`config.mk`:
```
export PLATFORM = ihp-sg13g2
export DESIGN_NAME = seq_pattern_tx
export DESIGN_NICKNAME = d
export VERILOG_FILES = /design/src/rtl/seq_pattern_pkg.sv /design/src/rtl/piso_shift.sv /design/src/rtl/seq_pattern_tx.sv
export SDC_FILE = /design/constraint.sdc
export NUM_CORES = 1
export LEC_CHECK = 0
export ABC_AREA = 1
export BUFFER_PORTS_ARGS = -buffer_cell sg13g2_buf_2
export CORE_MARGIN = 35
export CORE_UTILIZATION = 50
export DETAILED_ROUTE_END_ITERATION = 6
export PLACE_DENSITY = 0.88
export SYNTH_ARGS = -nofsm -noshare
export SYNTH_HDL_FRONTEND = slang
export SYNTH_HIERARCHICAL = 1
export SYNTH_SLANG_ARGS = --single-unit
```
`constraint.sdc`:
```
create_clock -name clk -period 1.2 [get_ports clk]
set_clock_uncertainty 0.05 [all_clocks]
set_input_delay 0.24 -clock clk [delete_from_list [all_inputs] [get_ports clk]]
set_output_delay 0.24 -clock clk [all_outputs]
set_load 0.005 [all_outputs]
```
`src/rtl/seq_pattern_pkg.sv`:
```
// Shared constants for the serial pattern transmitter: FSM state codes and the
// power-on pattern.
package seq_pattern_pkg;

    localparam logic [2:0] ST_IDLE   = 3'd0;
    localparam logic [2:0] ST_SHIFT  = 3'd1;
    localparam logic [2:0] ST_GAP    = 3'd2;
    localparam logic [2:0] ST_PARITY = 3'd3;
    localparam logic [2:0] ST_DONE   = 3'd4;

    localparam logic [3:0] DEFAULT_PATTERN = 4'b1011;

endpackage

```
`src/rtl/piso_shift.sv`:
```
// Parallel-in / serial-out register; the MSB flop drives the serial line directly,
// so loading zero is how the line is parked low between bits.
module piso_shift #(
    parameter int W = 4
) (
    input  logic         clk,
    input  logic         rst,
    input  logic         i_load,
    input  logic [W-1:0] i_din,
    input  logic         i_shift_en,
    output logic         o_msb
);

    logic [W-1:0] r_shift;

    // NOTE: sequential state is written with non-blocking assignments only, so every
    // flop samples pre-edge values regardless of block ordering.
    always_ff @(posedge clk or negedge rst) begin
        if (!rst) begin
            r_shift <= '0;
        end else if (i_load) begin
            r_shift <= i_din;
        end else if (i_shift_en) begin
            r_shift <= {r_shift[W-2:0], 1'b0};
        end
    end

    assign o_msb = r_shift[W-1];

endmodule

```
`src/rtl/seq_pattern_tx.sv`:
```
// Serial pattern transmitter: sends pat_reg MSB first, rep_in+1 times with GAP idle
// cycles between repeats. Define PATTERN_PARITY_EN to append an even-parity bit.
module seq_pattern_tx
    import seq_pattern_pkg::*;
#(
    parameter int               PAT_W   = 4,
    parameter logic [PAT_W-1:0] PATTERN = DEFAULT_PATTERN,
    parameter int               GAP     = 2,
    parameter int               REP_W   = 4
) (
    input  logic             clk,
    input  logic             rst,
    input  logic             load,
    input  logic [PAT_W-1:0] pat_in,
    input  logic             start,
    input  logic [REP_W-1:0] rep_in,
    input  logic             abort,
    output logic             xout,
    output logic             xvalid,
    output logic             busy,
    output logic             done
);

    localparam int               IDX_W    = (PAT_W > 1) ? $clog2(PAT_W) : 1;
    localparam logic [IDX_W-1:0] IDX_MSB  = IDX_W'(PAT_W - 1);
    localparam logic [3:0]       GAP_LAST = (GAP > 0) ? 4'(GAP - 1) : 4'd0;
    localparam bit               HAS_GAP  = (GAP != 0);

    logic [2:0]       r_state;
    logic [PAT_W-1:0] r_pat;
    logic [IDX_W-1:0] r_bit_idx;
    logic [REP_W-1:0] r_rep_cnt;
    logic [3:0]       r_gap_cnt;
    logic             r_xvalid;
    logic             r_busy;
    logic             r_done;

    logic [2:0]       w_state_nxt;
    logic [IDX_W-1:0] w_bit_idx_nxt;
    logic [REP_W-1:0] w_rep_cnt_nxt;
    logic [3:0]       w_gap_cnt_nxt;
    logic             w_piso_load;
    logic [PAT_W-1:0] w_piso_din;
    logic             w_piso_shift;
    logic             w_pat_end;
    logic             w_msb;

    // NOTE: every variable gets a default before the case, so no path leaves one
    // unassigned and no latch is inferred.
    always_comb begin
        w_state_nxt   = r_state;
        w_bit_idx_nxt = r_bit_idx;
        w_rep_cnt_nxt = r_rep_cnt;
        w_gap_cnt_nxt = r_gap_cnt;
        w_piso_load   = 1'b0;
        w_piso_din    = '0;
        w_piso_shift  = 1'b0;
        w_pat_end     = 1'b0;

        case (r_state)
            ST_IDLE: begin
                if (start) begin
                    w_state_nxt   = ST_SHIFT;
                    w_bit_idx_nxt = IDX_MSB;
                    w_rep_cnt_nxt = rep_in;
                    w_piso_load   = 1'b1;
                    w_piso_din    = load ? pat_in : r_pat;
                end
            end
            ST_SHIFT: begin
                if (abort) begin
                    w_state_nxt = ST_IDLE;
                    w_piso_load = 1'b1;
                end else if (r_bit_idx == '0) begin
`ifdef PATTERN_PARITY_EN
                    w_state_nxt = ST_PARITY;
                    w_piso_load = 1'b1;
                    w_piso_din  = {^r_pat, {(PAT_W-1){1'b0}}};
`else
                    w_pat_end   = 1'b1;
`endif
                end else begin
                    w_bit_idx_nxt = r_bit_idx - 1'b1;
                    w_piso_shift  = 1'b1;
                end
            end
`ifdef PATTERN_PARITY_EN
            ST_PARITY: begin
                if (abort) begin
                    w_state_nxt = ST_IDLE;
                    w_piso_load = 1'b1;
                end else begin
                    w_pat_end = 1'b1;
                end
            end
`endif
            ST_GAP: begin
                if (abort) begin
                    w_state_nxt = ST_IDLE;
                end else if (r_gap_cnt == '0) begin
                    w_state_nxt   = ST_SHIFT;
                    w_bit_idx_nxt = IDX_MSB;
                    w_rep_cnt_nxt = r_rep_cnt - 1'b1;
                    w_piso_load   = 1'b1;
                    w_piso_din    = r_pat;
                end else begin
                    w_gap_cnt_nxt = r_gap_cnt - 1'b1;
                end
            end
            ST_DONE: begin
                w_state_nxt = ST_IDLE;
            end
            default: begin
                w_state_nxt = ST_IDLE;
                w_piso_load = 1'b1;
            end
        endcase

        // End of one pattern copy: finish, idle for the gap, or restart immediately.
        if (w_pat_end) begin
            w_piso_load = 1'b1;
            if (r_rep_cnt == '0) begin
                w_state_nxt = ST_DONE;
            end else if (HAS_GAP) begin
                w_state_nxt   = ST_GAP;
                w_gap_cnt_nxt = GAP_LAST;
            end else begin
                w_state_nxt   = ST_SHIFT;
                w_bit_idx_nxt = IDX_MSB;
                w_rep_cnt_nxt = r_rep_cnt - 1'b1;
                w_piso_din    = r_pat;
            end
        end
    end

    always_ff @(posedge clk or negedge rst) begin
        if (!rst) begin
            r_state   <= ST_IDLE;
            r_pat     <= PATTERN;
            r_bit_idx <= '0;
            r_rep_cnt <= '0;
            r_gap_cnt <= '0;
            r_xvalid  <= 1'b0;
            r_busy    <= 1'b0;
            r_done    <= 1'b0;
        end else begin
            r_state   <= w_state_nxt;
            r_bit_idx <= w_bit_idx_nxt;
            r_rep_cnt <= w_rep_cnt_nxt;
            r_gap_cnt <= w_gap_cnt_nxt;
            if ((r_state == ST_IDLE) && load) begin
                r_pat <= pat_in;
            end
            // Status flags decode the next state so they line up with the serial bit.
            r_xvalid <= (w_state_nxt == ST_SHIFT) || (w_state_nxt == ST_PARITY);
            r_busy   <= (w_state_nxt == ST_SHIFT) || (w_state_nxt == ST_GAP) ||
                        (w_state_nxt == ST_PARITY);
            r_done   <= (w_state_nxt == ST_DONE);
        end
    end

    piso_shift #(
        .W (PAT_W)
    ) u_piso (
        .clk        (clk),
        .rst        (rst),
        .i_load     (w_piso_load),
        .i_din      (w_piso_din),
        .i_shift_en (w_piso_shift),
        .o_msb      (w_msb)
    );

    assign xout   = w_msb;
    assign xvalid = r_xvalid;
    assign busy   = r_busy;
    assign done   = r_done;

endmodule

```
==> results of run 1 <==
==> state kept, by name, summed over array words and instances, names as in the netlist <==
signal          cells
busy                1
r_pat               4
r_bit_idx           2
r_gap_cnt           4
done                1
r_state             2
r_rep_cnt           4
u_piso/r_shift      4
==> cell usage after synthesis, drive strengths merged <==
cell,count,area [um^2]
nand3b,1,12.7
dfrbpq,22,1080
nand2b,2,18.1
and2,1,9.07
nor2,13,109
xnor2,2,29.0
or2,1,9.07
nor2b,8,76.2
o21ai,6,54.4
nand2,46,348
nand3,19,172
buf,2,21.8
a21oi,8,72.6
mux2,1,18.1
inv,16,92.5
==> logic make-up after synthesis <==
kind of cell,count (synthesis),synth area share [%]
simple gates,91,35.6
compound gates,14,5.99
flops,22,50.8
xor+xnor,2,1.37
buf+inv,18,5.39
mux,1,0.855
==> worst max-delay path: cells and delay by family (launching register included) <==
kind	cells	cell delay, ps
AND/OR/NAND/NOR	5	510
flip-flops	1	220
AO/OA/AOI/OAI	2	180
buffers and inverters	2	80
==> cell type report <==
type / count / area, um^2 / area share, %
Inverter: 16 / 96.2 / 3.80
Clock buffer: 5 / 45.4 / 1.79
Clock inverter: 2 / 10.9 / 0.430
Multi-Input combinational cell: 108 / 951 / 37.5
Timing Repair Buffer: 42 / 347 / 13.7
Sequential cell: 22 / 1080 / 42.8
==> final timing paths <==
| path | start | endpoint | slack [ps] | depth (start not counted) |
|---|---|---|---|---|
| max in group asynchronous | rst | u_piso/r_shift[3] | 650 | 2 |
| worst min-delay path | rst | done | 170 | 1 |
| min in group clk | pat_in[2] | r_pat[2] | 200 | 2 |
| worst min register to register | r_rep_cnt[2] | r_rep_cnt[2] | 250 | 2 |
| worst max-delay path | done | u_piso/r_shift[0] | 40 | 9 |
| worst max register to register | done | u_piso/r_shift[0] | 40 | 9 |
==> placed cells by master (no fill, tap or decap) <==
cell and instances:
sg13g2_or2_1 1, sg13g2_nand3b_1 1, sg13g2_nor2b_2 2, sg13g2_xnor2_1 2, sg13g2_mux2_1 1, sg13g2_nor2_1 8
sg13g2_nand2_2 8, sg13g2_inv_1 15, sg13g2_o21ai_1 6, sg13g2_buf_2 24, sg13g2_nand2_1 38, sg13g2_nand3_1 19
sg13g2_buf_1 22, sg13g2_inv_2 2, sg13g2_a21oi_1 8, sg13g2_dfrbpq_1 19, sg13g2_inv_4 1, sg13g2_nor2b_1 6
sg13g2_nor2_2 5, sg13g2_dfrbpq_2 3, sg13g2_buf_4 1, sg13g2_nand2b_1 2, sg13g2_and2_1 1
==> power breakdown <==
| part | total (mW) | internal, mW | switching (mW) |
|---|---|---|---|
| clock network | 0.240 | 0.0882 | 0.152 |
| logic | 0.859 | 0.380 | 0.480 |
| registers | 1.53 | 1.41 | 0.124 |
==> routing by layer <==
layer   GRT usage [%]  vias to the layer above
Metal4          0.174                        3
Metal3           4.58                       31
Metal2           7.98                      464
Metal5              0                        -
Metal1              -                      578
==> repair_timing <==
action	CTS	global route
hold buffers	0	0
gates resized for setup	0	13
setup endpoints to repair	0	8
setup buffers	0	14
==> qor.json, run 1 <==
{
  "cts": {
    "cts_buffer_depth": 2,
    "clock_latency_on_the_worst_skew_pair_ps": 200,
    "number_of_buffers_created_by_cts": 5,
    "tritoncts": "built",
    "clock_sinks": 22,
    "clock_tree.root_cell": "sg13g2_buf_2",
    "clkSlewWorstSetupHoldPaths_ps": 60,
    "htreeDepth": 2
  },
  "pwr": {
    "power.total_mw": 2.63,
    "worst_vdd_drop_uv": 5550,
    "p_leak_nw": 98.6,
    "total_power_per_unit_cell_area_mw_per_mm2": 1040
  },
  "sta": {
    "final-max-slew-violation-count": 0,
    "hold_viol": 0,
    "finalSetupViolCount": 0,
    "post_route_setup_slack_ps": 37.5,
    "tns_ps": 0,
    "setup_repair_after_global_routing_missed_its_margin": "yes",
    "final.period_utilization_pct": 96.9,
    "period_needed_ps": 1160,
    "max_clock_freq_mhz": 860,
    "timing_worst_slew_pin_value_ps": 224,
    "final.hold.worst_slack_ps": 173,
    "drv_fanout": 0,
    "slew_headroom_pct": 91.1
  },
  "worst_hold_path": {
    "hold_class": "input port to asynchronous set/reset pin"
  },
  "worst_setup_path": {
    "crit_required_ps": 1220,
    "slowest_stage": "sg13g2_dfrbpq_2",
    "crit_path_end_kind": "flop",
    "critical_path.cell_chain": "inv_1 -> nand3_1 -> nor2_2 -> nand2_2 -> inv_2 -> o21ai_1 -> nor2_2 -> nand2_2 -> o21ai_1",
    "arrival_ps": 1180,
    "worst_path_largest_cell_delay_ps": 220,
    "critical_path_peak_fanout": 4,
    "critPathKind": "flop to flop",
    "crit_path_start_kind": "flop"
  },
  "floorplan": {
    "core-area_mm2": 0.00392,
    "initial_utilization_pct": 54.1,
    "die-area_mm2": 0.0183,
    "die_width_um": 135,
    "die_height_um": 135,
    "row_count": 16,
    "floorplan.tapcells": 0,
    "floorplan.io_pins": 17
  },
  "detailed_routing": {
    "drt_first_iter_violations": 118,
    "post_route_drc_violation_count": 0,
    "viasPerCell": 5.52,
    "post_detailed_routing_wire_length_um": 4110,
    "dr.max_layer_used": "Metal5",
    "route.vias.total": 1076,
    "detail-route-antenna-nets": 0,
    "metal4_wirelength_um": 185,
    "drt_pre_antenna_iters": 4,
    "detailroute.wirelength.metal3_um": 1550,
    "route.detailed.wl_per_inst_um": 21.1,
    "metal2Wirelength_um": 2340
  },
  "placed_design": {
    "instance_count_after_placement_with_tap_cells_included": 174,
    "numPortBuffers": 16,
    "post_dp_cell_area_mm2": 0.00233,
    "post-place-ws_ps": 27.0,
    "place.gp.congestion": 0.474,
    "post-dp-hpwl_um": 3240
  },
  "run_status": {
    "result_of_the_run": "finished clean"
  },
  "logic_synthesis": {
    "ys_ff_latch": 22,
    "ys.warnings.count": 4,
    "synthesis.instances": 148,
    "mappedNetlistArea_mm2": 0.00212,
    "seq_area_frac_synth_pct": 50.8,
    "avg_inst_size_synth_um2": 14.3,
    "synth.distinct_cells": 20,
    "synthesis.nets": 161
  },
  "layout": {
    "drive_above_1_share_pct": 23.6,
    "final.fill_count": 210,
    "n_antenna_cell": 0,
    "finalNetCount": 208,
    "utilization_pct": 64.6,
    "postLayoutCellArea_mm2": 0.00253,
    "final-instance-count-excl-fill": 195,
    "syn_to_layout_area_delta_pct": 19.4
  },
  "grt": {
    "pin_count_of_the_biggest_net_entering_global_routing": 9,
    "grt_first_pass_wirelength_um": 6230,
    "grt_antenna_before_repair": 0,
    "number_of_global_route_vias_before_repair": 1015,
    "grt_use_total_pct": 3.09,
    "grt_overflow": 0
  },
  "job": {
    "max-cap-violations": 0
  }
}
No activity file was read; power rests on OpenSTA's default activity.
==> inputs of run 2 (changes only) <==
PLACE_DENSITY = default   (was 0.88)
PLACE_DENSITY_LB_ADDON = 0.25   (was default)
==> qor.json, run 2 (same netlist as run 1, synthesis figures left out) <==
{
  "run_status": {
    "result_of_the_run": "finished clean"
  },
  "detailed_routing": {
    "metal2Wirelength": {"value": 2210, "unit": "um", "change": "-5.4%"},
    "route.detailed.wl_per_inst": {"value": 21.0, "unit": "um", "change": "-0.37%"},
    "post_route_drc_violation_count": {"value": 0, "change": "unchanged"},
    "route.vias.total": {"value": 1030, "change": "-4.3%"},
    "detailroute.wirelength.metal3": {"value": 1540, "unit": "um", "change": "-0.77%"},
    "metal4_wirelength": {"value": 152, "unit": "um", "change": "-18%"},
    "detail-route-antenna-nets": {"value": 0, "change": "unchanged"},
    "drt_first_iter_violations": {"value": 60, "change": "-49%"},
    "drt_pre_antenna_iters": {"value": 4, "change": "unchanged"},
    "viasPerCell": {"value": 5.54, "change": "+0.36%"},
    "post_detailed_routing_wire_length": {"value": 3900, "unit": "um", "change": "-5.0%"}
  },
  "placed_design": {
    "instance_count_after_placement_with_tap_cells_included": {"value": 174, "change": "unchanged"},
    "post-dp-hpwl": {"value": 3150, "unit": "um", "change": "-2.7%"},
    "place.gp.congestion": {"value": 0.475, "change": "+0.15%"},
    "post-place-ws": {"value": 23.1, "unit": "ps", "change": "-3.93 ps"},
    "numPortBuffers": {"value": 16, "change": "unchanged"}
  },
  "sta": {
    "drv_fanout": {"value": 0, "change": "unchanged"},
    "max_clock_freq": {"value": 867, "unit": "MHz", "change": "+0.79%"},
    "final.hold.worst_slack": {"value": 200, "unit": "ps", "change": "+27.3 ps"},
    "timing_worst_slew_pin_value": {"value": 239, "unit": "ps", "change": "+14.7 ps"},
    "period_needed": {"value": 1150, "unit": "ps", "change": "-9.07 ps"},
    "post_route_setup_slack": {"value": 46.6, "unit": "ps", "change": "+9.07 ps"},
    "slew_headroom": {"value": 90.5, "unit": "%", "change": "-0.59 points"},
    "hold_viol": {"value": 0, "change": "unchanged"},
    "final-max-slew-violation-count": {"value": 0, "change": "unchanged"},
    "finalSetupViolCount": {"value": 0, "change": "unchanged"},
    "final.period_utilization": {"value": 96.1, "unit": "%", "change": "-0.76 points"}
  },
  "cts": {
    "clkSlewWorstSetupHoldPaths": {"value": 80, "unit": "ps", "change": "+20 ps"},
    "htreeDepth": {"value": 2, "change": "unchanged"},
    "tritoncts": "built",
    "cts_buffer_depth": {"value": 2, "change": "unchanged"},
    "clock_latency_on_the_worst_skew_pair": {"value": 200, "unit": "ps", "change": "about the same"},
    "number_of_buffers_created_by_cts": {"value": 5, "change": "unchanged"},
    "cts_hold_buf": {"value": 0, "change": "unchanged"},
    "clock_tree.root_cell": "sg13g2_buf_2",
    "clock_sinks": {"value": 22, "change": "unchanged"}
  },
  "pwr": {
    "netSwitchingFraction": {"value": 28.3, "unit": "%", "change": "-0.40 points"},
    "power.share.sequential": {"value": 59.3, "unit": "%", "change": "+1.1 points"},
    "clkPwrFrac": {"value": 9.6, "unit": "%", "change": "+0.5 points"},
    "comb_power_share": {"value": 31.1, "unit": "%", "change": "-1.5 points"},
    "switching_component_of_the_power": {"value": 0.728, "unit": "mW", "change": "-3.7%"},
    "total_power_per_unit_cell_area": {"value": 1050, "unit": "mW/mm^2", "change": "+0.94%"},
    "internal_power": {"value": 1.84, "unit": "mW", "change": "-1.8%"},
    "p_leak": {"value": 103, "unit": "nW", "change": "+4.6%"},
    "power.total": {"value": 2.57, "unit": "mW", "change": "-2.3%"},
    "worst_vdd_drop": {"value": 11000, "unit": "uV", "change": "+98%"}
  },
  "worst_setup_path": {
    "crit_path_end_kind": "flop",
    "critical_path.cell_chain": "nand3_1 -> nor2_2 -> nand2_2 -> inv_1 -> o21ai_1 -> buf_2 -> nand2_1 -> nand3_1",
    "crit_path_buf_inv_count": {"value": 2, "change": "unchanged"},
    "critPathKind": "flop to flop",
    "crit_path_start_kind": "flop",
    "crit_family": "simple AND/OR/NAND/NOR gates",
    "crit_required": {"value": 1230, "unit": "ps", "change": "about the same"},
    "worst_path_largest_cell_delay": {"value": 230, "unit": "ps", "change": "about the same"},
    "crit_path_frequent_cell": "sg13g2_nand3_1",
    "arrival": {"value": 1180, "unit": "ps", "change": "about the same"},
    "slowest_stage": "sg13g2_dfrbpq_1",
    "critical_path_peak_fanout": {"value": 4, "change": "unchanged"}
  },
  "layout": {
    "final-instance-count-excl-fill": {"value": 186, "change": "-4.6%"},
    "most_frequent_standard_cell_in_the_layout_excluding_fill_and_tap_cells": "sg13g2_nand2_1",
    "drive_above_1_share": {"value": 22.0, "unit": "%", "change": "-1.5 points"},
    "finalNetCount": {"value": 199, "change": "-4.3%"},
    "n_antenna_cell": {"value": 0, "change": "unchanged"},
    "syn_to_layout_area_delta_pct": 15.6,
    "layout_common_cells": "41 x sg13g2_nand2_1, 25 x sg13g2_buf_2, 20 x sg13g2_dfrbpq_1, 19 x sg13g2_nand3_1, 16 x sg13g2_inv_1"
  },
  "floorplan": {
    "core-area": {"value": 0.00392, "unit": "mm^2", "change": "unchanged"},
    "die_width": {"value": 135, "unit": "um", "change": "unchanged"},
    "initial_utilization": {"value": 54.1, "unit": "%", "change": "unchanged"},
    "die_height": {"value": 135, "unit": "um", "change": "unchanged"},
    "floorplan.io_pins": {"value": 17, "change": "unchanged"},
    "row_count": {"value": 16, "change": "unchanged"},
    "floorplan.tapcells": {"value": 0, "change": "unchanged"},
    "die-area": {"value": 0.0183, "unit": "mm^2", "change": "unchanged"}
  },
  "grt": {
    "grt_first_pass_wirelength": {"value": 6080, "unit": "um", "change": "-2.4%"},
    "pin_count_of_the_biggest_net_entering_global_routing": {"value": 9, "change": "unchanged"},
    "grt_use_total": {"value": 2.95, "unit": "%", "change": "-0.14 points"},
    "number_of_global_route_vias_before_repair": {"value": 1031, "change": "+1.6%"},
    "grt_antenna_before_repair": {"value": 0, "change": "unchanged"},
    "grt_overflow": {"value": 0, "change": "unchanged"}
  },
  "worst_hold_path": {
    "hold_class": "input port to flop"
  },
  "job": {
    "max-cap-violations": {"value": 0, "change": "unchanged"}
  }
}
-- run 2: metal layers --
layer | track usage [%] | share of wire (%) | vias to the layer above
Metal4 | 0 | 3.9 | 0
Metal5 | 0 | 0 | -
Metal2 | 7.58 | 57 | 449
Metal1 | - | - | 559
Metal3 | 4.54 | 39 | 22
-- run 2: cell type report --
cell class,count,area [um^2]
Sequential cell,22,1080
Fill cell,209,1470
Inverter,16,94.3
Timing Repair Buffer,33,283
Clock buffer,5,45.4
Multi-Input combinational cell,108,936
Clock inverter,2,10.9
-- run 2: path summary, 6_finish.rpt --
path,startpoint,to,slack [ps],depth (start not counted)
worst min-delay path,pat_in[2],r_pat[2],200,2
max in group asynchronous,rst,r_pat[3],660,2
min in group asynchronous,rst,r_bit_idx[0],240,1
worst max-delay path,r_state[0],u_piso/r_shift[2],50,8
worst max register to register,r_state[0],u_piso/r_shift[2],50,8
worst min register to register,r_gap_cnt[3],r_gap_cnt[3],250,2
-- run 2: per-stage QoR --
step                      setup TNS, ps  instance area, um^2  util [%]
after global routing              -67.8                 2450      62.5
after floorplan                       0                 2120         -
final                                 0                 2450      62.5
after CTS                             0                 2390      61.0
after global placement                0                 2340      59.6
after detailed placement              0                 2340      59.6
-- run 2: timing repair --
item | in CTS | in global routing
hold endpoints to repair | 0 | 0
endpoints found under the setup margin | 0 | 8
setup buffers | 0 | 5
gates resized for setup | 0 | 7
-- run 2: power by group through the flow --
stage	sequential (mW)	clock [mW]	combinational (mW)
2_1_floorplan	1.52	0	0.530
5_1_grt	1.54	0.286	0.898
4_1_cts	1.52	0.253	0.749
3_5_place_dp	1.54	0	0.744
6_report	1.52	0.248	0.800
3_3_place_gp	1.53	0	0.712
==> inputs of run 3 (changes only) <==
==> constraint.sdc (replaced) <==
create_clock -name clk -period 1.2 [get_ports clk]
set_clock_uncertainty 0.05 [all_clocks]
set_input_delay 0.12 -clock clk [delete_from_list [all_inputs] [get_ports clk]]
set_output_delay 0.12 -clock clk [all_outputs]
set_load 0.005 [all_outputs]
==> qor.json, run 3 (same netlist as run 1, synthesis figures left out) <==
{
  "placed_design": {
    "post-dp-hpwl": {"value": 2960, "unit": "um", "change": "-6.0%"},
    "numPortBuffers": {"value": 16, "change": "unchanged"},
    "instance_count_after_placement_with_tap_cells_included": {"value": 173, "change": "-0.57%"},
    "post-place-ws": {"value": 45.3, "unit": "ps", "change": "+22.3 ps"},
    "place.gp.congestion": {"value": 0.483, "change": "+1.7%"}
  },
  "cts": {
    "clock_latency_on_the_worst_skew_pair": {"value": 200, "unit": "ps", "change": "about the same"},
    "clock_tree.root_cell": "sg13g2_buf_2",
    "tritoncts": "built",
    "clock_sinks": {"value": 22, "change": "unchanged"},
    "cts_hold_buf": {"value": 0, "change": "unchanged"},
    "cts_buffer_depth": {"value": 2, "change": "unchanged"},
    "htreeDepth": {"value": 2, "change": "unchanged"},
    "clkSlewWorstSetupHoldPaths": {"value": 70, "unit": "ps", "change": "about the same"},
    "number_of_buffers_created_by_cts": {"value": 5, "change": "unchanged"}
  },
  "worst_setup_path": {
    "critPathKind": "flop to flop",
    "crit_path_start_kind": "flop",
    "arrival": {"value": 1140, "unit": "ps", "change": "-40 ps"},
    "crit_required": {"value": 1230, "unit": "ps", "change": "about the same"},
    "crit_path_end_kind": "flop",
    "critical_path_peak_fanout": {"value": 7, "change": "+3"},
    "reg2reg_setup_slack": {"value": 90, "unit": "ps", "change": "+40 ps"}
  },
  "floorplan": {
    "initial_utilization": {"value": 54.1, "unit": "%", "change": "unchanged"},
    "floorplan.io_pins": {"value": 17, "change": "unchanged"},
    "core-area": {"value": 0.00392, "unit": "mm^2", "change": "unchanged"},
    "die_width": {"value": 135, "unit": "um", "change": "unchanged"},
    "row_count": {"value": 16, "change": "unchanged"},
    "die_height": {"value": 135, "unit": "um", "change": "unchanged"},
    "die-area": {"value": 0.0183, "unit": "mm^2", "change": "unchanged"},
    "floorplan.tapcells": {"value": 0, "change": "unchanged"}
  },
  "detailed_routing": {
    "detail-route-antenna-nets": {"value": 0, "change": "unchanged"},
    "post_route_drc_violation_count": {"value": 0, "change": "unchanged"},
    "drt_pre_antenna_iters": {"value": 4, "change": "unchanged"},
    "viasPerCell": {"value": 5.37, "change": "-3.1%"},
    "route.vias.total": {"value": 998, "change": "-3.1%"},
    "route.detailed.wl_per_inst": {"value": 19.7, "unit": "um", "change": "-6.1%"},
    "post_detailed_routing_wire_length": {"value": 3660, "unit": "um", "change": "-6.1%"},
    "drt_first_iter_violations": {"value": 37, "change": "-38%"}
  },
  "layout": {
    "final.fill_count": {"value": 225, "change": "+7.7%"},
    "final-instance-count-excl-fill": {"value": 186, "change": "unchanged"},
    "utilization": {"value": 62.1, "unit": "%", "change": "-0.46 points"},
    "n_antenna_cell": {"value": 0, "change": "unchanged"},
    "sequential_cell_area": {"value": 0.00108, "unit": "mm^2", "change": "+0.17%"},
    "finalNetCount": {"value": 199, "change": "unchanged"},
    "layout_common_cells": "42 x sg13g2_nand2_1, 23 x sg13g2_buf_2, 19 x sg13g2_nand3_1, 19 x sg13g2_dfrbpq_1, 17 x sg13g2_inv_1",
    "drive_above_1_share": {"value": 19.4, "unit": "%", "change": "-2.7 points"},
    "combined_area_of_the_multi_input_logic_cells": {"value": 929, "unit": "um^2", "change": "-0.78%"},
    "most_frequent_standard_cell_in_the_layout_excluding_fill_and_tap_cells": "sg13g2_nand2_1",
    "syn_to_layout_area_delta_pct": 14.7
  },
  "run_status": {
    "result_of_the_run": "finished clean"
  },
  "pwr": {
    "worst_vdd_drop": {"value": 11500, "unit": "uV", "change": "+4.7%"},
    "total_power_per_unit_cell_area": {"value": 1030, "unit": "mW/mm^2", "change": "-1.6%"},
    "p_leak": {"value": 102, "unit": "nW", "change": "-1.6%"}
  },
  "worst_hold_path": {
    "hold_class": "input port to asynchronous set/reset pin"
  },
  "sta": {
    "slew_headroom": {"value": 90.5, "unit": "%", "change": "about the same"},
    "max_clock_freq": {"value": 901, "unit": "MHz", "change": "+3.9%"},
    "timing_worst_slew_pin_value": {"value": 237, "unit": "ps", "change": "-1.90 ps"},
    "finalSetupViolCount": {"value": 0, "change": "unchanged"},
    "final.period_utilization": {"value": 92.5, "unit": "%", "change": "-3.6 points"},
    "setup_repair_after_global_routing_missed_its_margin": "no",
    "tns": {"value": 0, "unit": "ps", "change": "unchanged"},
    "period_needed": {"value": 1110, "unit": "ps", "change": "-43.4 ps"},
    "hold_viol": {"value": 0, "change": "unchanged"},
    "final-max-slew-violation-count": {"value": 0, "change": "unchanged"},
    "drv_fanout": {"value": 0, "change": "unchanged"},
    "post_route_setup_slack": {"value": 90.0, "unit": "ps", "change": "+43.4 ps"},
    "final.hold.worst_slack": {"value": 67.2, "unit": "ps", "change": "-133 ps"}
  },
  "grt": {
    "grt_overflow": {"value": 0, "change": "unchanged"},
    "grt_first_pass_wirelength": {"value": 5790, "unit": "um", "change": "-4.7%"},
    "pin_count_of_the_biggest_net_entering_global_routing": {"value": 9, "change": "unchanged"},
    "number_of_global_route_vias_before_repair": {"value": 983, "change": "-4.7%"},
    "grt_use_total": {"value": 2.89, "unit": "%", "change": "-0.061 points"},
    "grt_antenna_before_repair": {"value": 0, "change": "unchanged"}
  },
  "job": {
    "max-cap-violations": {"value": 0, "change": "unchanged"}
  }
}
-- run 3: final timing paths --
| path | startpoint | end | depth (start not counted) |
|---|---|---|---|
| worst max-delay path | done | r_rep_cnt[2] | 6 |
| worst min register to register | r_pat[3] | r_pat[3] | 2 |
| worst max register to register | done | r_rep_cnt[2] | 6 |
| max in group asynchronous | rst | r_pat[1] | 2 |
| worst min-delay path | rst | r_state[1] | 1 |
| min in group clk | rep_in[0] | r_rep_cnt[0] | 3 |
-- run 3: timing repair --
action,CTS,global route
gates resized for setup,0,4
setup endpoints to repair,0,8
setup buffers,0,6
-- run 3: critical path, cell delays in order (launching register included) --
cell	delay, ps
sg13g2_dfrbpq_2	220
sg13g2_nor2_2	100
sg13g2_nand3_1	170
sg13g2_nor2b_1	120
sg13g2_buf_1	110
sg13g2_buf_2	130
sg13g2_o21ai_1	100
-- run 3: power by group --
group	total [mW]	internal (mW)	switching, mW
logic	0.740	0.324	0.416
registers	1.53	1.41	0.120
clock network	0.244	0.0884	0.156
total	2.51	1.82	0.692
-- run 3: final cells by class --
type,count,share of cell area (%)
flip-flops and latches,22,44.5
multi-input cells,108,38.2
repair buffers,33,11.2
inverters,16,3.80
clock buffers,5,1.86
clock inverters,2,0.447
-- run 3: metal layers --
metal | up-vias | routed length (um) | global-route usage [%]
Metal2 | 416 | 2120 | 7.70
Metal1 | 560 | - | -
Metal5 | - | 0 | 0
Metal3 | 22 | 1430 | 4.23
Metal4 | 0 | 107 | 0
-- run 3: through the flow --
step	total power [mW]	cell area, um^2
2_1_floorplan	2.05	2120
3_3_place_gp	2.24	2320
3_5_place_dp	2.27	2320
4_1_cts	2.51	2380
5_1_grt	2.67	2430
6_report	2.51	2430
